==> src/rtl/seq_det_pkg.sv <==
// Shared types, reset defaults and the pattern-length clamp for the sequence detector.
package seq_det_pkg;

    typedef enum logic {
        MODE_NONOVL = 1'b0,
        MODE_OVL    = 1'b1
    } mode_e;

    localparam logic [15:0] DEF_PAT_INIT = 16'b0111;
    localparam int          DEF_LEN_INIT = 4;

    // Lengths beyond the physical history depth collapse to the full depth.
    function automatic int clamp_len(input int len, input int max_len);
        return (len > max_len) ? max_len : len;
    endfunction

endpackage

==> src/rtl/seq_det_sat_cnt.sv <==
// Saturating up-counter with synchronous clear (clear beats increment).
module seq_det_sat_cnt #(
    parameter int CNT_W = 8
) (
    input  logic             clk,
    input  logic             rst,
    input  logic             clr,
    input  logic             inc,
    output logic [CNT_W-1:0] count
);

    logic [CNT_W-1:0] r_count;

    always_ff @(posedge clk or posedge rst) begin
        if (rst) begin
            r_count <= '0;
        end else if (clr) begin
            r_count <= '0;
        end else if (inc && (r_count != {CNT_W{1'b1}})) begin
            r_count <= r_count + CNT_W'(1);
        end
    end

    assign count = r_count;

endmodule

==> src/rtl/seq_detect_param.sv <==
// Runtime-configurable serial pattern detector with overlap / non-overlap modes.
// Optional match counter is built only when SEQ_DET_COUNT_EN is defined.
module seq_detect_param
    import seq_det_pkg::*;
#(
    parameter int                   MAX_LEN  = 8,
    parameter int                   CNT_W    = 8,
    parameter logic [MAX_LEN-1:0]   PAT_INIT = MAX_LEN'(DEF_PAT_INIT),
    parameter int                   LEN_INIT = DEF_LEN_INIT
) (
    input  logic                       clk,
    input  logic                       rst,
    input  logic                       x,
    input  logic                       en,
    input  logic                       cfg_load,
    input  logic [MAX_LEN-1:0]         cfg_pattern,
    input  logic [$clog2(MAX_LEN):0]   cfg_len,
    input  logic                       cfg_overlap,
    input  logic                       count_clr,
    output logic                       y,
    output logic [CNT_W-1:0]           match_count
);

    localparam int LW = $clog2(MAX_LEN) + 1;

    logic [MAX_LEN-1:0] r_hist;
    logic [MAX_LEN-1:0] r_pat;
    logic [LW-1:0]      r_fill;
    logic [LW-1:0]      r_len;
    mode_e              r_mode;
    logic               r_y;

    logic [MAX_LEN-1:0] w_mask;
    logic [MAX_LEN-1:0] w_hist_shift;
    logic [LW-1:0]      w_fill_inc;
    logic               w_match;

    // Only the low r_len bits of history take part in the comparison.
    for (genvar gi = 0; gi < MAX_LEN; gi++) begin : g_mask
        assign w_mask[gi] = (LW'(gi) < r_len);
    end

    assign w_hist_shift = {r_hist[MAX_LEN-2:0], x};
    assign w_fill_inc   = (r_fill >= r_len) ? r_len : r_fill + LW'(1);
    assign w_match      = en && !cfg_load && (r_len != '0) && (w_fill_inc == r_len)
                          && (((w_hist_shift ^ r_pat) & w_mask) == '0);

    always_ff @(posedge clk or posedge rst) begin
        if (rst) begin
            r_hist <= '0;
            r_fill <= '0;
            r_pat  <= PAT_INIT;
            r_len  <= LW'(clamp_len(LEN_INIT, MAX_LEN));
            r_mode <= MODE_OVL;
            r_y    <= 1'b0;
        end else if (cfg_load) begin
            // New configuration restarts detection; x on this edge is dropped.
            r_pat  <= cfg_pattern;
            r_len  <= LW'(clamp_len(int'(cfg_len), MAX_LEN));
            r_mode <= mode_e'(cfg_overlap);
            r_fill <= '0;
            r_y    <= 1'b0;
        end else begin
            r_y <= w_match;
            if (en) begin
                r_hist <= w_hist_shift;
                r_fill <= (w_match && (r_mode == MODE_NONOVL)) ? '0 : w_fill_inc;
            end
        end
    end

    assign y = r_y;

`ifdef SEQ_DET_COUNT_EN
    seq_det_sat_cnt #(
        .CNT_W (CNT_W)
    ) u_cnt (
        .clk   (clk),
        .rst   (rst),
        .clr   (count_clr),
        .inc   (w_match),
        .count (match_count)
    );
`else
    logic w_unused_count_clr;
    assign w_unused_count_clr = count_clr;
    assign match_count        = '0;
`endif

endmodule

==> config.mk <==
export PLATFORM = asap7
export DESIGN_NAME = seq_detect_param
export DESIGN_NICKNAME = d
export VERILOG_FILES = /design/src/rtl/seq_det_pkg.sv /design/src/rtl/seq_det_sat_cnt.sv /design/src/rtl/seq_detect_param.sv
export SDC_FILE = /design/constraint.sdc
export NUM_CORES = 1
export LEC_CHECK = 0
export BUFFER_PORTS_ARGS = -buffer_cell BUFx2_ASAP7_75t_R
export CORE_ASPECT_RATIO = 2
export CORE_MARGIN = 1.5
export CORE_UTILIZATION = 55
export CORNER = BC
export DETAILED_ROUTE_END_ITERATION = 6
export HOLD_SLACK_MARGIN = 12.0
export PLACE_DENSITY = 0.9
export SLEW_MARGIN = 20
export SYNTH_ARGS = -nofsm -noshare
export SYNTH_HDL_FRONTEND = slang
export SYNTH_SLANG_ARGS = --single-unit
==> constraint.sdc <==
# times in ps, capacitances in fF
create_clock -name clk -period 410 [get_ports clk]
set_clock_uncertainty 10 [all_clocks]
set_input_delay 102.5 -clock clk [delete_from_list [all_inputs] [get_ports clk]]
set_output_delay 102.5 -clock clk [all_outputs]
set_load 0.5 [all_outputs]
==> summary by stage, run 1 <==
Route
The first detailed-routing pass took 4 iterations. The overall routed net length is 385 um. The first routing iteration left 41 violations. For this run, design rule violations remaining after detail routing come to 0. The detailed-route wire length per cell is 1.447 um. The overall via count from detail_route is 1,495. The residual antenna-violating net count after detailed routing is 0. The detail-routed via count per cell is 5.620.

Worst setup path
The worst-path cell with the longest stage delay is DFFASRHQNx1_ASAP7_75t_R. Data on the critical path is required at its endpoint by 426 ps. Counting stages on the worst path, the most repeated cell is AO32x1_ASAP7_75t_R. At the worst endpoint, the arrival time is 250 ps. For this run, the slowest stage of the critical path takes 67 ps.

The maximum net fanout on the critical path is 7. The kind of launch point of the worst setup path is a flop. Walking the worst path, the cells encountered are INVx2 > AOI22x1 > AO21x1 > AO32x1 > NAND2x1 > AO32x1. The sort of element at the end of the critical path is a flop. In this run the critical register-to-register path is launched from r_len[2]. The critical path is of the reg -> reg type. The setup slack on the worst flop-to-flop path is 176 ps. The endpoint of the most critical register-to-register path is r_fill[2].

For the worst flop-to-flop path, the logic depth is 6.

Yosys
Of the synthesized area, sequential elements account for 0.3978. The area of the mapped netlist is 23.82 um^2. In this run the mean area of a mapped cell was 0.1480 um^2. The count of mapped cells out of synthesis is 161.

By area the synthesized netlist is led by DFFASRHQNx1_ASAP7_75t_R 40%, XNOR2x2_ASAP7_75t_R 6.1%, NAND2x1_ASAP7_75t_R 5.1%, AOI21x1_ASAP7_75t_R 4.4%, OA21x2_ASAP7_75t_R 4.3%. The largest area contributor in the netlist is DFFASRHQNx1_ASAP7_75t_R. The area share of the leading cell type in the synthesized netlist is 0.3978. The synthesized design contains 25 register bits. For this run, the number of Yosys warnings is 1.

The number of different library cells used by synthesis comes to 35.

Place
The weighted congestion at the end of routability-driven global placement is 0.5179. The worst setup slack before clock tree synthesis is 139.6 ps. The number of buffers added on ports is 18. After legalization and detailed placement, the total HPWL measured 316.9 um.

Global routing
The global route total overflow is 0. The maximum number of pins on one net before global-route repair is 31. The number of global-route vias before repair was 1,477. The global routing usage summed across all routing layers is 0.05081.

The first-pass GRT wire length is 638 um.

Layout
The number of antenna diodes in the final layout is 0. The area growth from synthesis to layout is 15.67%. The sequential cell area in the final layout is 9.477 um^2. The share of layout cells above drive strength 1 is 0.3283. After filler insertion, the fill cell instance count of the layout stands at 227.

The total area of multi-input combinational cells is 12.31 um^2. The count of nets after finishing is 218.

Min path
Counting instances, the worst hold path has a depth of 1. For hold timing, the worst endpoint is r_hist[6]. The worst hold path begins at r_hist[6]. The type of the most critical hold path is reg -> reg.

Clock network
TritonCTS built the clock tree. The cell chosen for the clock root is BUFx2_ASAP7_75t_R. Clock-pin slew was measured on the worst setup and hold paths at 29 ps.

TritonCTS created 3 clock buffers. After clock tree synthesis, the repair step resized 0 gates. The hold buffer count at cts is 0. The buffer depth of the longest clock path is 2. In this run the number of H-tree levels came out at 1. CTS saw 25 sinks. The number of setup buffers added after CTS is 0. The clock insertion delay at the later pin of the skew report is 37 ps.

Timing
The setup TNS is 0 ps. In this run the tightest slew margin relative to its limit is 0.5104. The clock period minus worst slack is 233.6 ps.

The number of hold violations in the final report is 0. The final clock period utilization by the worst path is 0.5698. For the pin with the worst max-slew slack, the measured transition is 156.7 ps. Setup violations remaining at the end of the flow were counted as 0. The achievable clock frequency is 4280 MHz. The number of slew-limit violations in the final report is 0. Setup repair after global routing left no endpoint under its margin.

The setup slack after layout is 176.4 ps.

Flow run
The number of max-cap violations is 0.

Die
The region available for standard cell placement spans 42.14 um^2. The floorplan has 34 rows. The die is 7.653 um wide. The starting density of the core is 0.5654. Pin placement for this block handled 28 I/O pins. The area of the die is 94.18 um^2. The overall die height is 12.31 um.

Run status
The run finished with clean final reports.

Power
The leakage power is 0.01292 uW. The largest voltage drop on the vdd net is 0.002809 V. The total power divided by cell area is 8289 nW/um^2.
-- worst max path at each step --
stage	startpoint	to	slack, ps	cells past startpoint
floorplan	en	r_fill[1]	153	6
global placement	cfg_load	r_fill[1]	142	6
detailed placement	cfg_load	r_fill[1]	140	6
CTS	r_len[2]	r_fill[2]	177	6
global route	r_len[2]	r_fill[2]	169	6
finish	r_len[2]	r_fill[2]	176	6
-- worst max-delay path, delay by kind of cell (launching register included) --
kind | cells | cell delay (ps)
compound gates | 4 | 102
flops | 1 | 67
buf+inv | 1 | 23
simple gates | 1 | 18
-- cell type report --
class                           count  area share
Tie cell                           33     0.05238
Clock buffer                        4     0.01640
Tap cell                           68     0.07196
Timing Repair Buffer               19     0.05079
Inverter                           11     0.01799
Multi-Input combinational cell    106      0.4466
Sequential cell                    25      0.3439
-- cells in the mapped netlist, drive strengths merged --
master      n
OA31        2
BUF        17
AO22        4
OAI21       4
AO222       2
AO31        3
AOI22       1
INV        11
AO211       1
TIEHI       1
XOR2        2
AND2        4
TIELO       1
DFFASRHQN  25
OA22        1
XNOR2      10
NAND2      15
NOR2        4
AO32        3
OA211       2
OA21       10
AND3       10
OR2         2
AOI21       9
OR3         5
AND4        5
AO21        7
-- sequential cells by signal, summed over array words and instances, names as in the netlist --
signal and count:
y 1, r_hist 7, r_len 4, r_mode 1, r_fill 4, r_pat 8
-- cell families (layout without fill, tap and decap cells) --
group | Yosys count | count (layout) | share of synthesized area
xor gates and xnor gates | 12 | 12 | 0.08140
AOI/OAI and AO/OA | 49 | 49 | 0.2632
and+or+nand+nor | 45 | 45 | 0.1720
other | 2 | 33 | 0.003672
buffers and inverters | 28 | 34 | 0.08201
DFF | 25 | 25 | 0.3978
-- through the flow --
stage	cells	instance area (um^2)	power (uW)	hold slack (ps)	utilization
finish	266	27.56	228.4	33.96	0.6540
global route	266	27.56	235.4	35.71	0.6540
CTS	266	27.56	228.4	34.17	0.6540
detailed placement	262	27.10	176.6	33.65	0.6433
global placement	262	27.10	174.9	33.11	0.6433
floorplan	192	25.18	171.3	30.50	-
-- per-layer routing --
layer	track usage	wire length, um	vias to the layer above
M7	0	0	-
M4	0.02070	38	17
M5	0.01254	14	0
M6	0	0	0
M2	0.09750	125	798
M3	0.1137	207	89
M1	-	-	591
-- power by group --
group	internal [uW]	switching, uW	leakage (uW)	total, uW
logic	40.4	32.7	0.00963	73.1
registers	86.4	15.1	0.00293	101
clock network	26.6	27.2	0.000359	53.9
-- cell usage in the layout, fill, tap and decap left out, types with 7 or more instances in the layout --
| cell type | synthesis | final |
|---|---|---|
| AO21x1_ASAP7_75t_R | 7 | 7 |
| AOI21x1_ASAP7_75t_R | 9 | 9 |
| TIELOx1_ASAP7_75t_R | 1 | 8 |
| XNOR2x2_ASAP7_75t_R | 9 | 9 |
| INVx1_ASAP7_75t_R | 10 | 10 |
| OA21x2_ASAP7_75t_R | 10 | 10 |
| NAND2x1_ASAP7_75t_R | 14 | 14 |
| DFFASRHQNx1_ASAP7_75t_R | 25 | 25 |
| BUFx2_ASAP7_75t_R | 12 | 21 |
| AND3x1_ASAP7_75t_R | 10 | 10 |
| TIEHIx1_ASAP7_75t_R | 1 | 25 |
Power figures use the tool's default switching activity.
==> run 2: changes to the inputs <==
--- a/config.mk
+++ b/config.mk
@@ -5,14 +5,15 @@
 export SDC_FILE = /design/constraint.sdc
 export NUM_CORES = 1
 export LEC_CHECK = 0
+export ABC_AREA = 1
 export BUFFER_PORTS_ARGS = -buffer_cell BUFx2_ASAP7_75t_R
 export CORE_ASPECT_RATIO = 2
 export CORE_MARGIN = 1.5
-export CORE_UTILIZATION = 55
+export CORE_UTILIZATION = 52
 export CORNER = BC
 export DETAILED_ROUTE_END_ITERATION = 6
 export HOLD_SLACK_MARGIN = 12.0
-export PLACE_DENSITY = 0.9
+export PLACE_DENSITY = 0.89
 export SLEW_MARGIN = 20
 export SYNTH_ARGS = -nofsm -noshare
 export SYNTH_HDL_FRONTEND = slang
==> constraint.sdc (replaced) <==
# times in ps, capacitances in fF
create_clock -name clk -period 190 [get_ports clk]
set_clock_uncertainty 10 [all_clocks]
set_input_delay 47.5 -clock clk [delete_from_list [all_inputs] [get_ports clk]]
set_output_delay 47.5 -clock clk [all_outputs]
set_load 0.5 [all_outputs]
==> run 2 against run 1 <==
  * The flow now finishes with violations (negative setup slack)
  * Combinational power grew to 4.0 times the previous value
  * Final cell count grew 23%
  * Die area grew 4.7%
  * Largest power group is now combinational cells
  * Cell area grew 15%
  * Sequential share of layout area shrank 4.6 points
  * Power grew to 2.6 times the previous value
  * Highest routed layer unchanged
==> summary by stage, run 2 <==
Run status
The run finished, with violations left. The final reports fail on negative setup slack.

Global routing
The maximum number of pins on one net before global-route repair came to 20 (-35%). The global routing usage summed across all routing layers is 0.05854 (+0.007725). The global route total overflow is 0 (unchanged).

The number of global-route vias before repair is 1,712 (+16%). The first-pass GRT wire length is 738 um (+16%).

Clock network
The sink count of the clock tree is 25 (unchanged). The cell sitting at the root of the clock tree is a BUFx2_ASAP7_75t_R. The register clock-pin slew on the reported worst setup and hold paths is 31 ps (+2 ps). The clock insertion delay at the later pin of the skew report is 38 ps (about the same).

The TritonCTS clock tree is built. The buffer depth of the longest clock path is 2 (unchanged). The clock buffer count from CTS is 3 (unchanged).

The maximum level of the CTS H-tree is 1 (unchanged).

Place
The cell total after placement is 308 (+18%). The weighted congestion at the end of routability-driven global placement is 0.5480 (+5.8%). The post-detailed-placement half-perimeter wirelength is 387.8 um (+22%).

The worst setup slack before clock tree synthesis was -4.177 ps (-143.8 ps). The number of buffers added on ports is 18 (unchanged).

Route
The wire length on M2 is 115 um (-8.0%). The DRC violations left is 0 (unchanged). The overall routed net length is 455 um (+18%). The DRC violation total after the first TritonRoute iteration came to 15 (-63%).

The detailed-route wire length per cell is 1.391 um (-3.9%). The top layer reached by signal wires is M5. The detail-routed via count per cell came to 5.037 (-10%). The detailed-routed wire length on M4 was 23 um (-39%). The residual antenna-violating net count after detailed routing was 0 (unchanged). The overall via count from detail_route is 1,647 (+10%). The length of routed M3 wiring was 281 um (+36%).

The number of detailed-route iterations in the first pass came to 2 (-2).

Power
The largest voltage drop on the vdd net came to 0.006038 V (+110%). The total power divided by cell area was 18,530 nW/um^2 (+120%). The leakage power came to 0.01600 uW (+24%). The total power came to 588.6 uW (+160%).

Worst setup path
The critical path is of the reg -> reg type. The endpoint required time on the critical path is 203 ps (-223 ps). The kind of launch point of the worst setup path is a flop.

The maximum net fanout on the critical path is 5 (-2). STA classifies the critical path endpoint as a flop. The signal arrival time at the worst endpoint is 213 ps (-37 ps).

Layout
The count of nets after finishing came to 277 (+27%). In the final layout, the registers with the most flip-flops are r_pat: 8 flops, r_hist: 7 flops. Compared with the post-synthesis result, the final layout area differs by 31.98%.

The share of layout cells above drive strength 1 is 0.3619 (+0.03358). The number of diodes added for antenna fixing was 0 (unchanged). The register with the highest flop count is r_pat. The most frequent standard cell in the layout excluding fill and tap cells is BUFx2_ASAP7_75t_R. Leaving out fill and tap cells, the most frequent cells in the layout are 35 x BUFx2_ASAP7_75t_R, 32 x BUFx3_ASAP7_75t_R, 25 x DFFASRHQNx1_ASAP7_75t_R, 25 x TIEHIx1_ASAP7_75t_R, 24 x NAND2x1_ASAP7_75t_R. The number of flip-flops under the largest register name is 8 (unchanged). The final instance count without filler cells is 327 (+23%).

Die
The number of rows created at floorplan was 35 (+2.9%). The die outline width is 7.811 um (+2.1%). The starting density of the core was 0.5361 (-0.02935).

The I/O pin count is 28 (unchanged). The overall die height is 12.62 um (+2.6%). The area of the core is 44.91 um^2 (+6.6%).

The area of the die is 98.59 um^2 (+4.7%).

Timing
The number of slew-limit violations in the final report is 0 (unchanged). The relative slew slack is 0.7093 (+0.1989). The final clock period utilization by the worst path is 1.052 (+0.4819). Setup repair after global routing could not meet its margin everywhere. The achievable clock frequency is 5004 MHz (+17%).

The setup slack after layout came to -9.825 ps (-186.2 ps). The slew at the pin closest to its max-slew limit is 93.03 ps (-63.66 ps). The number of hold violations in the final report is 0 (unchanged). The clock period minus worst slack is 199.8 ps (-33.81 ps). The total setup violations reported at the end of the flow is 5 (+5).

The hold slack is 14.69 ps (-19.27 ps).

Yosys
The most common cell in the synthesized netlist is DFFASRHQNx1_ASAP7_75t_R. The count of mapped cells out of synthesis is 173 (+7.5%). By count the netlist is led by 25 x DFFASRHQNx1_ASAP7_75t_R, 24 x NAND2x1_ASAP7_75t_R, 23 x NOR2x1_ASAP7_75t_R, 19 x OAI21x1_ASAP7_75t_R, 17 x AO21x1_ASAP7_75t_R.

The part of the Yosys area used for sequential elements is 0.3937 (-0.004096). The area of the mapped netlist is 24.07 um^2 (+1.0%). The share of synthesized registers carrying an async set or reset is 1.000 (unchanged).

The synthesized design spends more area on one cell type than any other, namely DFFASRHQNx1_ASAP7_75t_R. The area share of the leading cell type in the synthesized netlist is 0.3937 (-0.004096). The synthesis warning total is 1 (unchanged). By area the synthesized netlist is led by DFFASRHQNx1_ASAP7_75t_R 39%, OAI21x1_ASAP7_75t_R 9.2%, NAND2x1_ASAP7_75t_R 8.7%, NOR2x1_ASAP7_75t_R 8.4%, XOR2x2_ASAP7_75t_R 8.0%.

The distinct cell type count after synthesis was 24 (-31%). The average cell area after synthesis came to 0.1391 um^2 (-6.0%). The number of flip-flops and latches in the synthesized netlist is 25 (unchanged). For this run, the leading register cell type out of synthesis is DFFASRHQNx1_ASAP7_75t_R.

Min path
The type of the most critical hold path is in -> async.

Flow run
The number of max-cap violations is 0 (unchanged).
-- run 2: final timing paths --
kind	depth (start not counted)	to	slack (ps)	start
setup reg to reg	8	r_fill[0]	-10	r_len[3]
hold reg to reg	1	r_hist[4]	33	r_hist[3]
min in group clk	3	r_len[3]	15	cfg_len[3]
setup / recovery	8	r_fill[0]	-10	r_len[3]
max in group asynchronous	3	r_hist[2]	101	rst
hold / removal	2	y	15	rst
-- run 2: final cells by class --
type	count	area (um^2)
Multi-Input combinational cell	117	12.66
Timing Repair Buffer	64	5.205
Sequential cell	25	9.477
Inverter	14	0.6561
Clock buffer	4	0.2916
Fill cell	224	13.14
Tie cell	33	1.443
Tap cell	70	2.041
-- run 2: metrics by stage --
step / setup TNS (ps) / util / cell area, um^2
5_1_grt: -80.21 / 0.7075 / 31.77
3_3_place_gp: -11.68 / 0.6734 / 30.24
4_1_cts: -39.85 / 0.7039 / 31.61
6_report: -37.80 / 0.7075 / 31.77
3_5_place_dp: -20.02 / 0.6734 / 30.24
2_1_floorplan: -20.97 / - / 25.43
-- run 2: per-layer routing --
metal  up-vias  GRT usage
M1         673          -
M2         882    0.08110
M3          65     0.1501
M4          27    0.01588
M5           0    0.02889
M6           0          0
M7           -          0
-- run 2: cells by family after synthesis --
group	after synthesis	synth area share
AO/OA/AOI/OAI	46	0.2023
buffers and inverters	29	0.07935
XOR/XNOR	13	0.08722
AND/OR/NAND/NOR	58	0.2338
other	2	0.003634
flip-flops	25	0.3937
-- run 2: worst max-delay path, stage by stage (launching register included) --
cell                     delay [ps]
DFFASRHQNx1_ASAP7_75t_R          52
BUFx3_ASAP7_75t_R                18
XOR2x1_ASAP7_75t_R               19
OR2x2_ASAP7_75t_R                20
OAI21x1_ASAP7_75t_R              20
INVx3_ASAP7_75t_R                14
NAND2x1_ASAP7_75t_R              12
NAND2x1_ASAP7_75t_R               9
OAI21x1_ASAP7_75t_R               9
-- run 2: what timing repair did --
action / 4_1_cts / 5_1_grt
pin swaps: 3 / 2
endpoints found under the hold margin: 12 / 1
setup buffers: 1 / 1
endpoints found under the setup margin: 5 / 5
gates cloned: 0 / 0
resized for setup: 1 / 0
hold buffers: 12 / 1
-- run 2: report_power, final --
group | internal [uW] | leakage [uW] | total, uW | switching (uW)
Clock | 28.3 | 0.000174 | 86.1 | 57.8
Combinational | 147 | 0.0130 | 295 | 148
Sequential | 182 | 0.00279 | 208 | 25.6
==> run 3: changes to the inputs <==
--- a/config.mk
+++ b/config.mk
@@ -14,6 +14,7 @@
 export DETAILED_ROUTE_END_ITERATION = 6
 export HOLD_SLACK_MARGIN = 12.0
 export PLACE_DENSITY = 0.89
+export RECOVER_POWER = 100
 export SLEW_MARGIN = 20
 export SYNTH_ARGS = -nofsm -noshare
 export SYNTH_HDL_FRONTEND = slang
==> run 3 against run 2 <==
  * The run still ends with negative setup slack unresolved
  * Clock power about the same
  * Count of clock-buffer cells in the layout unchanged
  * Non-clock buffer count unchanged
  * Via count down 0.43%
  * Global-route usage unchanged
  * Combinational power about the same
  * Worst hold slack worse by 0.38 ps
  * First-iteration DRC count unchanged
  * Wire length up 0.44%
  * Sequential power about the same
  * Core utilization down 0.26 points
  * Highest routed layer unchanged
==> summary by stage, run 3 (same netlist as run 2, synthesis figures left out) <==
Power
The internal portion of total power is 355.8 uW (-0.46%). The total power divided by cell area is 18,540 nW/um^2 (about the same). The switching part of the total came to 0.3936 (+0.001024). The largest voltage drop on the vdd net came to 0.006029 V (-0.14%). The share of total power in the clock network is 0.147 (about the same). The combinational share of power came to 0.499 (-0.002). The leakage power is 0.01582 uW (-1.1%). The fraction of power consumed by sequential logic was 0.354 (about the same). The power spent charging and discharging nets is 231.0 uW (about the same).

Route
The detailed-route wire length per cell is 1.398 um (+0.44%). The DRC violations left is 0 (unchanged). The length of routed M3 wiring is 284 um (+1.1%). The overall routed net length came to 457 um (+0.44%). The number of detailed-route iterations in the first pass came to 2 (unchanged).

The residual antenna-violating net count after detailed routing came to 0 (unchanged). The DRC violation total after the first TritonRoute iteration came to 15 (unchanged). The detail-routed via count per cell is 5.015 (-0.43%). The wire length on M2 is 117 um (+1.7%). The overall via count from detail_route is 1,640 (-0.43%).

The detailed-routed wire length on M4 was 21 um (-8.7%). The highest layer touched by signal routing is M5.

Worst setup path
The start point of the critical path is r_len[3]. The maximum net fanout on the critical path was 5 (unchanged). The launch point of the worst reg-to-reg path is r_len[3]. The kind of launch point of the worst setup path is a flop.

The worst setup path is of the reg -> reg kind. The signal arrival time at the worst endpoint is 213 ps (about the same). The endpoint required time on the critical path is 203 ps (about the same). The worst setup path is captured at a flop.

Clock network
TritonCTS built the clock tree. The register clock-pin slew on the reported worst setup and hold paths is 31 ps (about the same). Clock tree synthesis selected as its root buffer the cell BUFx2_ASAP7_75t_R. The buffer depth of the longest clock path is 2 (unchanged). The clock insertion delay at the later pin of the skew report came to 38 ps (about the same). The clock buffer count from CTS came to 3 (unchanged).

The sink count of the clock tree is 25 (unchanged). The maximum level of the CTS H-tree came to 1 (unchanged).

Die
The area of the die is 98.59 um^2 (unchanged). The overall die height came to 12.62 um (unchanged). The die outline width was 7.811 um (unchanged). The area of the core is 44.91 um^2 (unchanged). The I/O pin count is 28 (unchanged). The starting density of the core is 0.5361 (unchanged).

The number of rows created at floorplan is 35 (unchanged).

Layout
The count of nets after finishing is 277 (unchanged). The most frequent standard cell in the layout excluding fill and tap cells is BUFx2_ASAP7_75t_R. The number of diodes added for antenna fixing is 0 (unchanged). The post-route cell area is 31.65 um^2 (-0.37%). The library cells used most frequently in the layout, excluding fill and tap cells, are 43 x BUFx2_ASAP7_75t_R, 25 x DFFASRHQNx1_ASAP7_75t_R, 25 x TIEHIx1_ASAP7_75t_R, 24 x NAND2x1_ASAP7_75t_R, 24 x BUFx3_ASAP7_75t_R. The share of layout cells above drive strength 1 is 0.3619 (unchanged). The area growth from synthesis to layout is 31.49%.

The largest registers in the layout are r_pat: 8 flops, r_hist: 7 flops. The number of flip-flops under the largest register name was 8 (unchanged). The register with the highest flop count is r_pat. The number of fill cells in the layout is 230 (+2.7%).

Timing
The final clock period utilization by the worst path came to 1.052 (about the same). The number of hold violations in the final report is 0 (unchanged). The achievable clock frequency is 5005 MHz (about the same).

The relative slew slack was 0.7169 (+0.007650). Setup repair after global routing could not meet its margin everywhere. The total setup violations reported at the end of the flow is 5 (unchanged).

The setup slack after layout was -9.795 ps (+0.02981 ps). The slew at the pin closest to its max-slew limit is 90.58 ps (-2.448 ps). The clock period minus worst slack is 199.8 ps (-0.02981 ps).

The hold slack was 14.31 ps (-0.3829 ps). The number of slew-limit violations in the final report is 0 (unchanged).

Global routing
The first-pass GRT wire length is 738 um (unchanged). The maximum number of pins on one net before global-route repair is 20 (unchanged). The global routing usage summed across all routing layers is 0.05854 (unchanged).

The global route total overflow is 0 (unchanged). The number of global-route vias before repair is 1,712 (unchanged).

Run status
The flow ran to the end, but the final reports show violations. The checks that failed: negative setup slack.

Place
The post-detailed-placement half-perimeter wirelength was 387.8 um (unchanged). The cell area after placement is 30.24 um^2 (unchanged). The number of buffers added on ports was 18 (unchanged).

The weighted congestion at the end of routability-driven global placement is 0.5480 (unchanged).

Flow run
The number of max-cap violations is 0 (unchanged).

Min path
The type of the most critical hold path is in -> async.
[run 3: critical path: stages, from the launching register on]
cell and delay [ps]:
DFFASRHQNx1_ASAP7_75t_R 52, BUFx3_ASAP7_75t_R 18, XOR2x1_ASAP7_75t_R 19, OR2x2_ASAP7_75t_R 20
OAI21x1_ASAP7_75t_R 20, INVx3_ASAP7_75t_R 14, NAND2x1_ASAP7_75t_R 12, NAND2x1_ASAP7_75t_R 9
OAI21x1_ASAP7_75t_R 9
[run 3: power groups by stage]
stage                     Combinational [uW]  Sequential (uW)  Clock (uW)
after floorplan                          219              214           0
final                                    293              208        86.2
after CTS                                294              208        86.3
after detailed placement                 284              214           0
after global routing                     305              210        94.7
after global placement                   280              213           0
[run 3: timing repair]
action / 4_1_cts / 5_1_grt
hold buffers: 12 / 1
endpoints found under the setup margin: 5 / 5
gates resized for setup: 1 / 0
pin swaps: 3 / 2
setup buffers: 1 / 1
hold endpoints to repair: 12 / 1
[run 3: per-layer routing]
layer	track usage	vias to the layer above
M5	0.02889	0
M2	0.08110	878
M7	0	-
M6	0	0
M3	0.1501	62
M1	-	673
M4	0.01588	27
[run 3: final cells by class]
cell class / instances / area (um^2) / share of cell area
tie cells: 33 / 1.443 / 0.04560
clock buffers: 4 / 0.2916 / 0.009212
well taps: 70 / 2.041 / 0.06449
repair buffers: 64 / 5.088 / 0.1608
multi-input cells: 117 / 12.66 / 0.3998
inverters: 14 / 0.6561 / 0.02073
flip-flops and latches: 25 / 9.477 / 0.2994
[run 3: metrics by stage]
stage	TNS (ps)	power [uW]	util	setup slack, ps	instances
after global placement	-11.68	493.3	0.6734	-2.476	308
after global routing	-80.43	609.6	0.7049	-18.98	327
final	-38.86	586.8	0.7049	-9.795	327
after detailed placement	-20.02	497.3	0.6734	-4.177	308
after CTS	-39.85	588.3	0.7039	-8.989	325
after floorplan	-20.97	432.9	-	-5.242	204
[run 3: final timing paths]
kind,to,slack [ps],depth (start not counted)
max,r_fill[0],-10,8
max in group asynchronous,r_hist[2],100,3
max reg2reg,r_fill[0],-10,8
min,y,14,2
min reg2reg,r_hist[4],33,1
min in group clk,r_len[3],15,3
